[config.mk]
export PLATFORM = ihp-sg13g2
export DESIGN_NAME = seq0110_frame_tx
export DESIGN_NICKNAME = d
export VERILOG_FILES = /design/src/rtl/seq0110_frame_tx.sv
export SDC_FILE = /design/constraint.sdc
export NUM_CORES = 1
export LEC_CHECK = 0
export ABC_AREA = 1
export BUFFER_PORTS_ARGS = -buffer_cell sg13g2_buf_2
export CORE_MARGIN = 20
export CORE_UTILIZATION = 40
export DETAILED_ROUTE_END_ITERATION = 7
export SLEW_MARGIN = 5
export SYNTH_ARGS = -nofsm -noshare
export SYNTH_HDL_FRONTEND = slang
export SYNTH_SLANG_ARGS = --single-unit
[constraint.sdc]
create_clock -name clk -period 1.9 [get_ports clk]
set_input_delay 0.285 -clock clk [delete_from_list [all_inputs] [get_ports clk]]
set_output_delay 0.285 -clock clk [all_outputs]
set_load 0.01 [all_outputs]
[src/rtl/seq0110_frame_tx.sv]
// -----------------------------------------------------------------------------
// seq0110_frame_tx
//
// Serial frame transmitter for the 0110 sync-pattern link. A parallel word is
// accepted with a valid/ready handshake and then sent one bit per clock on
// `out`. Each frame is the 4-bit sync header 0,1,1,0, then the payload MSB
// first, then GAP_CYCLES forced idle-1 cycles. The line idles at 1.
//
// Handshake: a word is accepted on a rising clk edge where tx_valid=1 and
// tx_ready=1. tx_ready is high only in IDLE, so tx_valid seen while busy is
// ignored and nothing is queued. tx_data is sampled only at acceptance.
//
// Optional build macro: SEQ0110_FRAME_TX_PARITY_EN
//   When defined, a PARITY state sits between DATA and GAP. It sends one
//   even-parity bit, the XOR of all payload bits. When not defined, DATA goes
//   straight to GAP and no parity logic exists.
//
// Parameters:
//   DATA_W     payload width in bits (1..32)
//   GAP_CYCLES forced idle-1 cycles after each frame (0..15)
//
// Ports:
//   clk       in   clock, rising edge
//   rstn      in   asynchronous active-low reset
//   tx_valid  in   producer has a word
//   tx_data   in   payload word [DATA_W-1:0]
//   tx_ready  out  high exactly when in IDLE
//   out       out  registered serial line, idle level 1
//   busy      out  high in every state except IDLE
//   done      out  one-cycle registered pulse in the first IDLE cycle
//                  after a frame completes
// -----------------------------------------------------------------------------
module seq0110_frame_tx #(
    parameter int DATA_W     = 8,
    parameter int GAP_CYCLES = 2
) (
    input  logic              clk,
    input  logic              rstn,
    input  logic              tx_valid,
    input  logic [DATA_W-1:0] tx_data,
    output logic              tx_ready,
    output logic              out,
    output logic              busy,
    output logic              done
);

    localparam int BIT_W = (DATA_W > 1) ? $clog2(DATA_W) : 1;
    localparam int GAP_W = (GAP_CYCLES > 1) ? $clog2(GAP_CYCLES) : 1;

    localparam logic [BIT_W-1:0] BIT_LAST = BIT_W'(DATA_W - 1);
    localparam logic [GAP_W-1:0] GAP_LAST = GAP_W'((GAP_CYCLES > 0) ? (GAP_CYCLES - 1) : 0);

    // Element k of this vector is the line level in sync cycle k.
    localparam logic [3:0] SYNC_PAT = 4'b0110;

    typedef enum logic [2:0] {
        ST_IDLE   = 3'd0,
        ST_SYNC   = 3'd1,
        ST_DATA   = 3'd2,
        ST_PARITY = 3'd3,
        ST_GAP    = 3'd4
    } state_t;

    state_t            state, state_next;
    logic [1:0]        sync_cnt, sync_next;
    logic [BIT_W-1:0]  bit_cnt, bit_next;
    logic [GAP_W-1:0]  gap_cnt, gap_next;
    logic [DATA_W-1:0] shift_q, shift_next;
    logic              out_next;
    logic              done_next;
    logic [1:0]        sync_inc;

`ifdef SEQ0110_FRAME_TX_PARITY_EN
    logic              parity_q, parity_next;
`endif

    assign tx_ready = (state == ST_IDLE);
    assign busy     = (state != ST_IDLE);
    assign sync_inc = sync_cnt + 2'd1;

    // -------------------------------------------------------------------------
    // State and datapath registers
    // -------------------------------------------------------------------------
    always_ff @(posedge clk or negedge rstn) begin
        if (!rstn) begin
            state    <= ST_IDLE;
            sync_cnt <= 2'd0;
            bit_cnt  <= '0;
            gap_cnt  <= '0;
            shift_q  <= '0;
            out      <= 1'b1;
            done     <= 1'b0;
`ifdef SEQ0110_FRAME_TX_PARITY_EN
            parity_q <= 1'b0;
`endif
        end else begin
            state    <= state_next;
            sync_cnt <= sync_next;
            bit_cnt  <= bit_next;
            gap_cnt  <= gap_next;
            shift_q  <= shift_next;
            out      <= out_next;
            done     <= done_next;
`ifdef SEQ0110_FRAME_TX_PARITY_EN
            parity_q <= parity_next;
`endif
        end
    end

    // -------------------------------------------------------------------------
    // Next-state and next-output logic. `out` is registered, so out_next is
    // the level the line shows during the cycle after this edge.
    // -------------------------------------------------------------------------
    always_comb begin
        state_next  = state;
        sync_next   = sync_cnt;
        bit_next    = bit_cnt;
        gap_next    = gap_cnt;
        shift_next  = shift_q;
        out_next    = 1'b1;
        done_next   = 1'b0;
`ifdef SEQ0110_FRAME_TX_PARITY_EN
        parity_next = parity_q;
`endif

        case (state)
            ST_IDLE: begin
                if (tx_valid) begin
                    state_next  = ST_SYNC;
                    shift_next  = tx_data;
                    sync_next   = 2'd0;
                    out_next    = SYNC_PAT[0];
`ifdef SEQ0110_FRAME_TX_PARITY_EN
                    parity_next = ^tx_data;
`endif
                end
            end

            ST_SYNC: begin
                if (sync_cnt == 2'd3) begin
                    // Last sync cycle: present the payload MSB next.
                    state_next = ST_DATA;
                    bit_next   = '0;
                    out_next   = shift_q[DATA_W-1];
                    shift_next = shift_q << 1;
                end else begin
                    sync_next = sync_inc;
                    out_next  = SYNC_PAT[sync_inc];
                end
            end

            ST_DATA: begin
                if (bit_cnt == BIT_LAST) begin
`ifdef SEQ0110_FRAME_TX_PARITY_EN
                    state_next = ST_PARITY;
                    out_next   = parity_q;
`else
                    if (GAP_CYCLES > 0) begin
                        state_next = ST_GAP;
                        gap_next   = '0;
                    end else begin
                        state_next = ST_IDLE;
                        done_next  = 1'b1;
                    end
                    out_next = 1'b1;
`endif
                end else begin
                    bit_next   = bit_cnt + BIT_W'(1);
                    out_next   = shift_q[DATA_W-1];
                    shift_next = shift_q << 1;
                end
            end

`ifdef SEQ0110_FRAME_TX_PARITY_EN
            ST_PARITY: begin
                if (GAP_CYCLES > 0) begin
                    state_next = ST_GAP;
                    gap_next   = '0;
                end else begin
                    state_next = ST_IDLE;
                    done_next  = 1'b1;
                end
                out_next = 1'b1;
            end
`endif

            ST_GAP: begin
                out_next = 1'b1;
                if (gap_cnt == GAP_LAST) begin
                    state_next = ST_IDLE;
                    done_next  = 1'b1;
                end else begin
                    gap_next = gap_cnt + GAP_W'(1);
                end
            end

            default: begin
                // Unreachable encodings recover to an idle line.
                state_next = ST_IDLE;
                out_next   = 1'b1;
            end
        endcase
    end

endmodule
# --- After elaboration in Yosys (flattened, before gate mapping) ---
# Cells that the tools add are included.
op_classes:
  add_sub_neg: 3
  order_cmp: 1
  eq_ne: 11
  mux: 26
  reduce_logical: 11
ops:
  columns: ["cell", "count"]
  rows:
  - ["8-bit two-way mux", 3]
  - ["8-bit one-hot mux with 3 select lines", 1]
  - ["3-bit two-way mux", 6]
  - ["2-bit != test, second input constant", 6]
  - ["3-bit one-hot mux with 4 select lines", 1]
  - ["1-bit two-way mux", 8]
  - ["4-bit AND reduction", 2]
  - ["3-bit == test, second input constant", 2]
  - ["3-bit one-hot mux with 2 select lines", 1]
  - ["3-bit AND reduction", 2]
  - ["2-bit nonzero test", 3]
  - ["3-bit nonzero test", 2]
  - ["2-bit two-way mux", 2]
  - ["2-bit one-hot mux with 2 select lines", 1]
  - ["3-bit by 1-bit adder with 3-bit output, second input constant", 1]
  - ["3-bit by 1-bit == test with 1-bit output, second input constant", 1]
  - ["3-bit by 2-bit == test with 1-bit output, second input constant", 1]
  - ["3-bit zero test", 1]
  - ["2-bit by 3-bit less-than comparator with 1-bit output, second input constant", 1]
  - ["1-bit one-hot mux with 3 select lines", 1]
  - ["2-bit by 1-bit adder with 2-bit output, second input constant", 1]
  - ["1-bit binary-select mux with 2-bit select", 1]
  - ["2-bit == test, second input constant", 1]
  - ["1-bit one-hot mux with 2 select lines", 1]
  - ["other kinds (2)", 2]
word_totals:
  register_bits: 19
  out_inout_bits: 4

# --- Longest topological paths before layout ---
# Gate-level depths: netlist of the first run.
logic_depth:
  word_depth: 5
  depth_mapped: 8

# --- Worst setup path before layout of the first run ---
# No wires, ideal clock.
synth_timing:
  path_type: "reg2reg"
  start: "register state[0]"
  end: "register bit_cnt[2]"
  setup_time_ps: 120
  t_arrival_ps: 695
  t_required_ps: 1780
  setup_slack_ps: 1085
  path_stages_with_launch: 7
  path_cell_list: "dfrbpq_1 > inv_4 > nand3b_1 > nand2_2 > nand3_1 > nand2_1 > nand2_1"
synth_via:
  elab_chain_cells: 3
synth_lines:
  columns: ["element", "line", "source"]
  rows:
  - ["start: declaration", "64", "state_t state, state_next;"]
  - ["start signal: assignment", "97", "state <= state_next;"]
  - ["3-bit by 2-bit == test with 1-bit output / 3-bit by 1-bit == test with 1-bit output (equally long branches)", "126", "case (state)"]
  - ["2-bit != test (no source line) / 2-bit nonzero test (equally long branches)", null, null]
  - ["3-bit AND reduction (no source line)", null, null]
  - ["end signal: assignment", "99", "bit_cnt <= bit_next;"]
  - ["end: declaration", "66", "logic [BIT_W-1:0] bit_cnt, bit_next;"]
# Several ways; a longest one is shown, not always the timed one.
# A chain may end at the register's enable or synchronous reset.

# --- Final worst setup path of the first run ---
layout_timing:
  start: "register state[2]"
  end: "output port tx_ready"
layout_via:
  elab_chain_cells: 1
layout_lines:
  columns: ["element", "line", "source"]
  rows:
  - ["3-bit zero test", "77", "assign tx_ready = (state == ST_IDLE);"]
  - ["end: declaration", "41", "output logic tx_ready,"]
# No other way between the ends.

==> reports/results.ini, run 1 <==
[status]
outcome = finished clean

[timing]
drv_fanout = 0
hold_violations = 0
finalSetupTns_ns = 0
max_freq_ghz = 0.9337
fin_crit_sh_pct = 56.37
min_period_ns = 1.071
fin_skew_ns = 0.002628
rsz0062_at_grt = false
setup_viol = 0
tightest_slew_ns = 0.2304
max-slew-margin-rel_pct = 90.81
slew_violations = 0
setup_slack_ns = 0.8290

[drt]
drc = 0
firstDrtPassIters = 4
routed-via-count = 814
routed_wl_um = 3034
wl_per_cell_um = 20.78
postRouteAntennaNets = 0
drtIter0Drc = 46
via_per_inst = 5.575

[finish]
area_growth_pct = 11.36
antenna_cells = 0
mostFrequentLayoutCell = nand2_1
layout.cells.most_common_list = nand2_1, dfrbpq_1, buf_2
drive_above_1_share_pct = 21.92
fin_area_um2 = 1956
nFillCells = 247
layout.nets = 158

[worst_setup_path]
r2r_start = state[2]
worstPathMaxFanout = 6
r2r-end = shift_q[1]
critical_path_required_ns = 1.62
cp.arrival_ns = 0.79
crit_path_start_kind = register
reg2reg_depth = 9
end_kind = output port
crit_type = reg2out
ff2ff_setup_slack_ns = 0.85

[synthesis]
synth.distinct_cells = 17
synth_compound_area_share_pct = 6.198
seq_area_frac_synth_pct = 53.00
yosys.area_share.simple_pct = 35.85
syn_nets = 134
synth_xor_area_share_pct = 0
ys_ff_latch = 19
yosysWarnings = 1
syn_area_per_cell_um2 = 14.28
synth_comb_area_leader = simple AND/OR/NAND/NOR gates
synthCells = 123
muxShareOfSynthArea_pct = 0
syn-cell-area_um2 = 1756

[flow_run]
cap_violations = 0

[floorplanning]
taps = 0
rows = 16
dieArea_um2 = 11290
core_area_um2 = 3977
fp.dieH_um = 106.3
initial_core_util_pct = 44.16
die_x_um = 106.3
io_pins = 15

[hold_path]
hp-class = in2async

[power_and_ir_drop]
power_density_nw_per_um2 = 754.6
combPwrFrac_pct = 34.0
intPower_mw = 0.9983
switchingPower_mw = 0.4776
clkPwrFrac_pct = 9.5
sw_frac_of_total_pct = 32.35
share_seq_of_total_power_pct = 56.5
vdd_drop_max_uv = 4655
power_leakage_nw = 132.7

[cts]
cts_tree = done
clk_pin_slew_ns = 0.06
cts_sinks = 19
clockBufferDepth = 2
hold_buffers = 0
clkLatencyLatePin_ns = 0.19
cts_resized = 0
htree_num_levels = 2
cts_root_buf = buf_2
cts_setup_buffers = 0
numCtsBuffers = 5

[place]
port_buffers = 14
place.gp.congestion = 0.4920
dp_slack_ns = 0.8476
post-dp-hpwl_um = 2392
placed_area_um2 = 1905

[global_routing]
grt-ovfl-total = 0
track_usage_pct = 4.129
grt_pass1_wl_um = 4888
grt_antenna_before_repair = 0
grt_pass1_vias = 830
grt_max_degree = 9

-- sequential cells by signal, indices dropped and copies added (netlist names) --
signal    count
bit_cnt       3
done          1
gap_cnt       1
out           1
shift_q       8
state         3
sync_cnt      2
-- metrics by stage --
step	hold slack [ns]	std cells	util [%]	total power, mW
finish	0.2963	146	49.18	1.476
global route	0.2874	146	49.18	1.593
CTS	0.2982	146	49.18	1.484
detailed placement	0.2891	140	47.90	1.347
global placement	0.2834	140	47.90	1.333
floorplan	0.2581	123	-	1.188
-- worst max path at each step --
| stage | slack (ns) | endpoint | start | depth (start not counted) |
|---|---|---|---|---|
| after CTS | 0.82 | tx_ready | state[2] | 4 |
| final | 0.83 | tx_ready | state[2] | 4 |
| after floorplan | 1.08 | bit_cnt[2] | state[0] | 6 |
| after global routing | 0.69 | shift_q[3] | state[2] | 9 |
| after detailed placement | 0.85 | shift_q[1] | state[2] | 9 |
| after global placement | 0.87 | shift_q[3] | state[0] | 9 |
-- power by group through the flow --
stage	Clock (mW)	Sequential (mW)	Combinational (mW)
after global placement	0	0.844	0.490
after floorplan	0	0.825	0.363
after global routing	0.161	0.846	0.586
final	0.140	0.835	0.501
after detailed placement	0	0.843	0.504
after CTS	0.142	0.835	0.506
-- cell families (layout without fill, tap and decap cells) --
family / count (synthesis) / in the layout
AO/OA/AOI/OAI: 12 / 12
buffers and inverters: 14 / 37
AND/OR/NAND/NOR: 78 / 78
flip-flops: 19 / 19
-- cells in the mapped netlist --
| cell type | count | share of area, % |
|---|---|---|
| inv_4 | 1 | 0.62 |
| a21oi_1 | 2 | 1.0 |
| o21ai_1 | 10 | 5.2 |
| nor2_2 | 2 | 1.2 |
| nand3b_1 | 1 | 0.72 |
| nor2b_2 | 1 | 0.72 |
| dfrbpq_1 | 19 | 53 |
| nand3_1 | 5 | 2.6 |
| nor2b_1 | 2 | 1.0 |
| inv_1 | 10 | 3.1 |
| inv_2 | 3 | 1.2 |
| nor3_1 | 2 | 1.0 |
| nand2_2 | 5 | 3.1 |
| nor2_1 | 3 | 1.2 |
| nand2b_1 | 1 | 0.52 |
| nand2_1 | 55 | 23 |
| nor3_2 | 1 | 0.93 |
-- cell type report --
| type | instances | area (um2) | area share [%] |
|---|---|---|---|
| sequential | 19 | 930.8 | 47.59 |
| clock inverter | 1 | 5.443 | 0.2783 |
| multi-input combinational | 90 | 738.5 | 37.76 |
| timing repair buffer | 17 | 148.8 | 7.607 |
| inverter | 14 | 87.09 | 4.453 |
| clock buffer | 5 | 45.36 | 2.319 |
-- critical path, cell delays in order, from the launching register on --
cell and delay [ns]:
dfrbpq_1 0.24, nor2_2 0.11, nand2_1 0.11, inv_1 0.05
buf_2 0.09
-- metal layers --
layer / vias to the layer above / track usage [%] / wire, um
Metal1: 443 / - / -
Metal2: 357 / 10.68 / 1661
Metal3: 14 / 6.386 / 1290
Metal4: 0 / 0 / 81
Metal5: - / 0 / 0
Power figures use the tool's default switching activity.
==> run 2: changes to the inputs <==
- ABC_AREA: 1 -> 0
- clock period: 1.9 -> 1 ns (I/O delays scaled with it)
==> reports/results.ini, run 2 <==
[status]
outcome = finished clean

[floorplanning]
initial_core_util_pct = 42.87  ; -1.3 points
io_pins = 15  ; unchanged
core_area_um2 = 4380  ; +10%
dieArea_um2 = 11780  ; +4.3%
rows = 17  ; +1
taps = 0  ; unchanged
die_x_um = 108.5  ; +2.1%
fp.dieH_um = 108.5  ; +2.1%

[finish]
largest_reg_flops = 8  ; unchanged
final_cells = 146  ; unchanged
area_growth_pct = 17.49
fin_area_um2 = 2206  ; +13%
antenna_cells = 0  ; unchanged
drive_above_1_share_pct = 21.92  ; unchanged
regArea_um2 = 934.4  ; +0.39%
nFillCells = 259  ; +4.9%
layout.nets = 158  ; unchanged
largest_registers = shift_q: 8 flops, bit_cnt: 3 flops, state: 3 flops
layout.cells.most_common_list = buf_2, dfrbpq_1, mux2_1, buf_1, nor2_1
mostFrequentLayoutCell = buf_2
multi_input_area_um2 = 860.0  ; +16%
largest_register = shift_q

[synthesis]
synth_top_area_share_pct = 49.57  ; -3.4 points
synth.distinct_cells = 24  ; +7
yosysWarnings = 1  ; unchanged
synth.area.top_cells = dfrbpq_1, mux2_1, o21ai_1
synth_xor_area_share_pct = 0.7730  ; +0.77 points
ys_top_cells_by_count = dfrbpq_1, mux2_1, nor2_1, o21ai_1
synth_comb_area_leader = simple AND/OR/NAND/NOR gates
muxShareOfSynthArea_pct = 14.49  ; +14 points
yosys.area_share.simple_pct = 18.17  ; -18 points
synth.most_common_cell = dfrbpq_1
synth_compound_area_share_pct = 11.78  ; +5.6 points
syn-cell-area_um2 = 1878  ; +6.9%
seq_area_frac_synth_pct = 49.57  ; -3.4 points
syn_area_per_cell_um2 = 17.23  ; +21%
yosysTopAreaCell = dfrbpq_1
ys_ff_latch = 19  ; unchanged
synthCells = 109  ; -11%
syn_nets = 120  ; -10%
ys.flop_type = dfrbpq_1

[global_routing]
grt_pass1_wl_um = 5378  ; +10%
grt-ovfl-total = 0  ; unchanged
grt_max_degree = 9  ; unchanged
grt_antenna_before_repair = 0  ; unchanged
grt_pass1_vias = 913  ; +10%
track_usage_pct = 4.213  ; +0.084 points

[hold_path]
hp-class = in2async

[worst_setup_path]
r2r-end = sync_cnt[0]
worstPathMaxFanout = 5  ; -1
cp.arrival_ns = 0.79  ; about the same
crit_path_start_kind = register
r2r_start = state[2]
reg2reg_depth = 5  ; -4
critical_path_required_ns = 0.85  ; -0.77 ns
end_kind = output port
ff2ff_setup_slack_ns = 0.07  ; -0.78 ns
crit_type = reg2out

[place]
dp.cells = 138  ; -1.4%
port_buffers = 14  ; unchanged
place.gp.congestion = 0.4719  ; -4.1%
post-dp-hpwl_um = 2614  ; +9.2%
placed_area_um2 = 2107  ; +11%

[drt]
via_per_inst = 5.719  ; +2.6%
drc = 0  ; unchanged
firstDrtPassIters = 4  ; unchanged
wl_per_cell_um = 22.38  ; +7.7%
postRouteAntennaNets = 0  ; unchanged
routed-via-count = 835  ; +2.6%
routed_wl_um = 3268  ; +7.7%
drtIter0Drc = 25  ; -46%

[timing]
fin_crit_sh_pct = 94.09
max-slew-margin-rel_pct = 92.52  ; +1.7 points
hold_violations = 0  ; unchanged
slew_violations = 0  ; unchanged
finalSetupTns_ns = 0  ; unchanged
min_period_ns = 0.9409
fin_skew_ns = 0.01056  ; +0.007928 ns
max_freq_ghz = 1.063
setup_viol = 0  ; unchanged
tightest_slew_ns = 0.1875  ; -0.04293 ns
drv_fanout = 0  ; unchanged
rsz0062_at_grt = false

[cts]
clk_pin_slew_ns = 0.06  ; about the same
cts_sinks = 19  ; unchanged
numCtsBuffers = 5  ; unchanged
cts_tree = done
htree_num_levels = 2  ; unchanged
clockBufferDepth = 2  ; unchanged
cts_root_buf = buf_2
hold_buffers = 0  ; unchanged
clkLatencyLatePin_ns = 0.20  ; about the same

[power_and_ir_drop]
power_leakage_nw = 146.8  ; +11%
power_mw = 3.051  ; +110%
power_density_nw_per_um2 = 1383  ; +83%
vdd_drop_max_uv = 11750  ; +150%

[flow_run]
cap_violations = 0  ; unchanged

==> run 2: changes by cell type after synthesis, sizes merged, moves of 3 or more <==
cell | previous run | this run
a22oi | 0 | 3
nor2 | 5 | 12
a21oi | 2 | 8
mux2 | 0 | 15
nand2 | 60 | 8
nand3 | 5 | 2
nand2b | 1 | 5
buf | 0 | 3
inv | 14 | 9
==> run 2: power by group <==
part	internal (mW)	total (mW)	switching [mW]
Clock	0.102	0.265	0.163
Sequential	1.46	1.57	0.114
Combinational	0.677	1.22	0.539
==> run 2: worst max-delay path by stage <==
stage	startpoint	end	slack (ns)	cells after the start
2_1_floorplan	state[0]	shift_q[1]	0.08	5
3_3_place_gp	state[1]	shift_q[3]	0.03	4
3_5_place_dp	state[1]	shift_q[2]	-0.0008	4
4_1_cts	state[1]	bit_cnt[1]	0.0004	5
5_1_grt	state[0]	busy	0.01	4
6_report	state[0]	busy	0.06	4
==> run 2: area by class of cell <==
cell class                 count  area share [%]
clock buffer                   5           2.056
clock inverter                 1          0.2467
sequential                    19           42.35
inverter                       9           2.303
timing repair buffer          34           14.06
multi-input combinational     78           38.98
==> run 2: critical path, cell delays in order (launching register included) <==
cell and delay [ns]:
dfrbpq_2 0.22, buf_2 0.11, nor3_2 0.13, inv_1 0.05, buf_2 0.08
==> run 2: metrics by stage <==
stage	setup slack, ns	hold slack [ns]	util (%)
2_1_floorplan	0.07713	0.2470	-
3_3_place_gp	0.03408	0.2880	48.09
3_5_place_dp	-0.0008475	0.2826	48.09
4_1_cts	0.0004498	0.1694	49.96
5_1_grt	0.01022	0.1548	50.37
6_report	0.05910	0.1735	50.37
==> run 2: kinds of logic after synthesis <==
kind of cell | after synthesis
buf+inv | 12
simple gates | 40
compound gates | 22
xor+xnor | 1
mux | 15
flops | 19
==> run 2: timing repair <==
item | CTS | global route
pin swaps | 1 | 1
setup buffers | 1 | 1
gates resized for setup | 1 | 5
setup endpoints to repair | 5 | 12
==> run 2: routing by layer <==
layer | global-route usage, % | vias up | wire [um]
Metal3 | 6.093 | 10 | 1267
Metal1 | - | 463 | -
Metal5 | 0 | - | 0
Metal4 | 0 | 0 | 44
Metal2 | 11.49 | 362 | 1956
==> run 3: changes to the inputs <==
- GPL_ROUTABILITY_DRIVEN: unset -> 0
- GPL_TIMING_DRIVEN: unset -> 0
==> reports/results.ini, run 3 (synthesis gave the netlist of run 2 again) <==
[finish]
drive_above_1_share_pct = 23.84  ; +1.9 points
antenna_cells = 0  ; unchanged
largest_registers = shift_q: 8 flops, bit_cnt: 3 flops, state: 3 flops
area_growth_pct = 25.02
largest_reg_flops = 8  ; unchanged
layout.nets = 163  ; +3.2%
layout.cells.most_common_list = buf_2, buf_1, dfrbpq_1
largest_register = shift_q
mostFrequentLayoutCell = buf_2

[hold_path]
holdPathEnd = state[0]
min-delay-start = tx_valid
hold_depth = 3
hp-class = in2reg

[floorplanning]
rows = 17  ; unchanged
initial_core_util_pct = 42.87  ; unchanged
taps = 0  ; unchanged
die_x_um = 108.5  ; unchanged
fp.dieH_um = 108.5  ; unchanged
io_pins = 15  ; unchanged
core_area_um2 = 4380  ; unchanged
dieArea_um2 = 11780  ; unchanged

[drt]
via_per_inst = 5.854  ; +2.4%
wl_per_cell_um = 22.88  ; +2.2%
drc = 0  ; unchanged
postRouteAntennaNets = 0  ; unchanged
routed_wl_um = 3455  ; +5.7%
firstDrtPassIters = 4  ; unchanged
drtIter0Drc = 63  ; +150%
routed-via-count = 884  ; +5.9%

[timing]
fin_skew_ns = 0.01173  ; +0.001174 ns
setup_viol = 0  ; unchanged
tightest_slew_ns = 0.2352  ; +0.04775 ns
hold_violations = 0  ; unchanged
min_period_ns = 0.9876  ; +0.04669 ns
drv_fanout = 0  ; unchanged
max_freq_ghz = 1.013  ; -4.7%
fin_crit_sh_pct = 98.76  ; +4.7 points
whs_ns = 0.2044  ; +0.03083 ns
max-slew-margin-rel_pct = 90.62  ; -1.9 points
slew_violations = 0  ; unchanged
rsz0062_at_grt = true
finalSetupTns_ns = 0  ; unchanged

[cts]
clkLatencyLatePin_ns = 0.20  ; about the same
hold_buffers = 0  ; unchanged
cts_sinks = 19  ; unchanged
clockBufferDepth = 2  ; unchanged
htree_num_levels = 2  ; unchanged
numCtsBuffers = 5  ; unchanged
clk_pin_slew_ns = 0.07  ; about the same
cts_root_buf = buf_2
cts_tree = done

[worst_setup_path]
r2r-end = shift_q[6]
r2r_start = state[0]
crit_type = reg2reg
cp.arrival_ns = 1.06  ; +0.27 ns
worstPathMaxFanout = 8  ; +3
end_kind = register
reg2reg_depth = 7  ; +2
ff2ff_setup_slack_ns = 0.01  ; -0.06 ns
critical_path_required_ns = 1.07  ; +0.22 ns
crit_path_start_kind = register

[place]
post-dp-hpwl_um = 2489  ; -4.8%
port_buffers = 14  ; unchanged

[global_routing]
track_usage_pct = 4.248  ; +0.035 points
grt_pass1_vias = 863  ; -5.5%
grt_antenna_before_repair = 0  ; unchanged
grt_pass1_wl_um = 5500  ; +2.3%
grt_max_degree = 9  ; unchanged
grt-ovfl-total = 0  ; unchanged

[status]
outcome = finished clean

[power_and_ir_drop]
vdd_drop_max_uv = 7905  ; -33%
power_mw = 3.267  ; +7.1%
power_leakage_nw = 142.0  ; -3.3%
power_density_nw_per_um2 = 1392  ; +0.62%

[flow_run]
cap_violations = 0  ; unchanged

[run 3: changes by cell type in the layout (fill, tap and decap cells not counted), sizes merged]
| cell | previous run | this run |
|---|---|---|
| buf | 39 | 44 |
[run 3: final cells by class]
cell class	instances	area [um2]
multi-input cells	78	863.7
inverters	9	61.69
fillers	246	2032
flip-flops and latches	19	936.2
clock buffers	5	45.36
clock inverters	1	5.443
plain buffers	2	38.10
repair buffers	37	397.4
[run 3: power by group]
group,internal [mW],switching [mW]
Combinational,0.835,0.557
Sequential,1.46,0.151
Clock,0.103,0.166
[run 3: per-layer routing]
layer | wire length (um) | vias to the layer above | global-route usage (%)
Metal5 | 0 | - | 0
Metal4 | 94 | 0 | 0
Metal3 | 1346 | 16 | 6.004
Metal2 | 2014 | 391 | 11.77
Metal1 | - | 477 | -
[run 3: worst max path at each step]
stage                       to  startpoint  slack (ns)
floorplan           shift_q[1]    state[0]        0.08
global placement    shift_q[1]  bit_cnt[1]       -0.03
detailed placement  shift_q[2]    state[0]       -0.21
CTS                 shift_q[6]    state[0]      0.0007
global route        shift_q[0]    state[0]       -0.03
finish              shift_q[6]    state[0]        0.01
[run 3: critical path, cell delays in order, from the launching register on]
cell and delay, ns:
dfrbpq_2 0.22, buf_8 0.08, buf_16 0.08, inv_8 0.02
nand3_1 0.11, a21oi_2 0.10, buf_8 0.10, mux2_1 0.16
[run 3: per-stage QoR]
| step | utilization [%] | instance area [um2] | instances | setup slack [ns] |
|---|---|---|---|---|
| floorplan | - | 1878 | 109 | 0.07713 |
| detailed placement | 46.77 | 2048 | 129 | -0.2103 |
| global placement | 45.77 | 2005 | 123 | -0.03045 |
| finish | 53.60 | 2348 | 151 | 0.01241 |
| global route | 53.60 | 2348 | 151 | -0.03372 |
| CTS | 50.79 | 2224 | 140 | 0.0007147 |
[run 3: timing repair]
item	CTS	global route
gates cloned	0	0
resized for setup	14	4
endpoints found under the setup margin	16	11
pin swaps	3	4
setup buffers	5	12
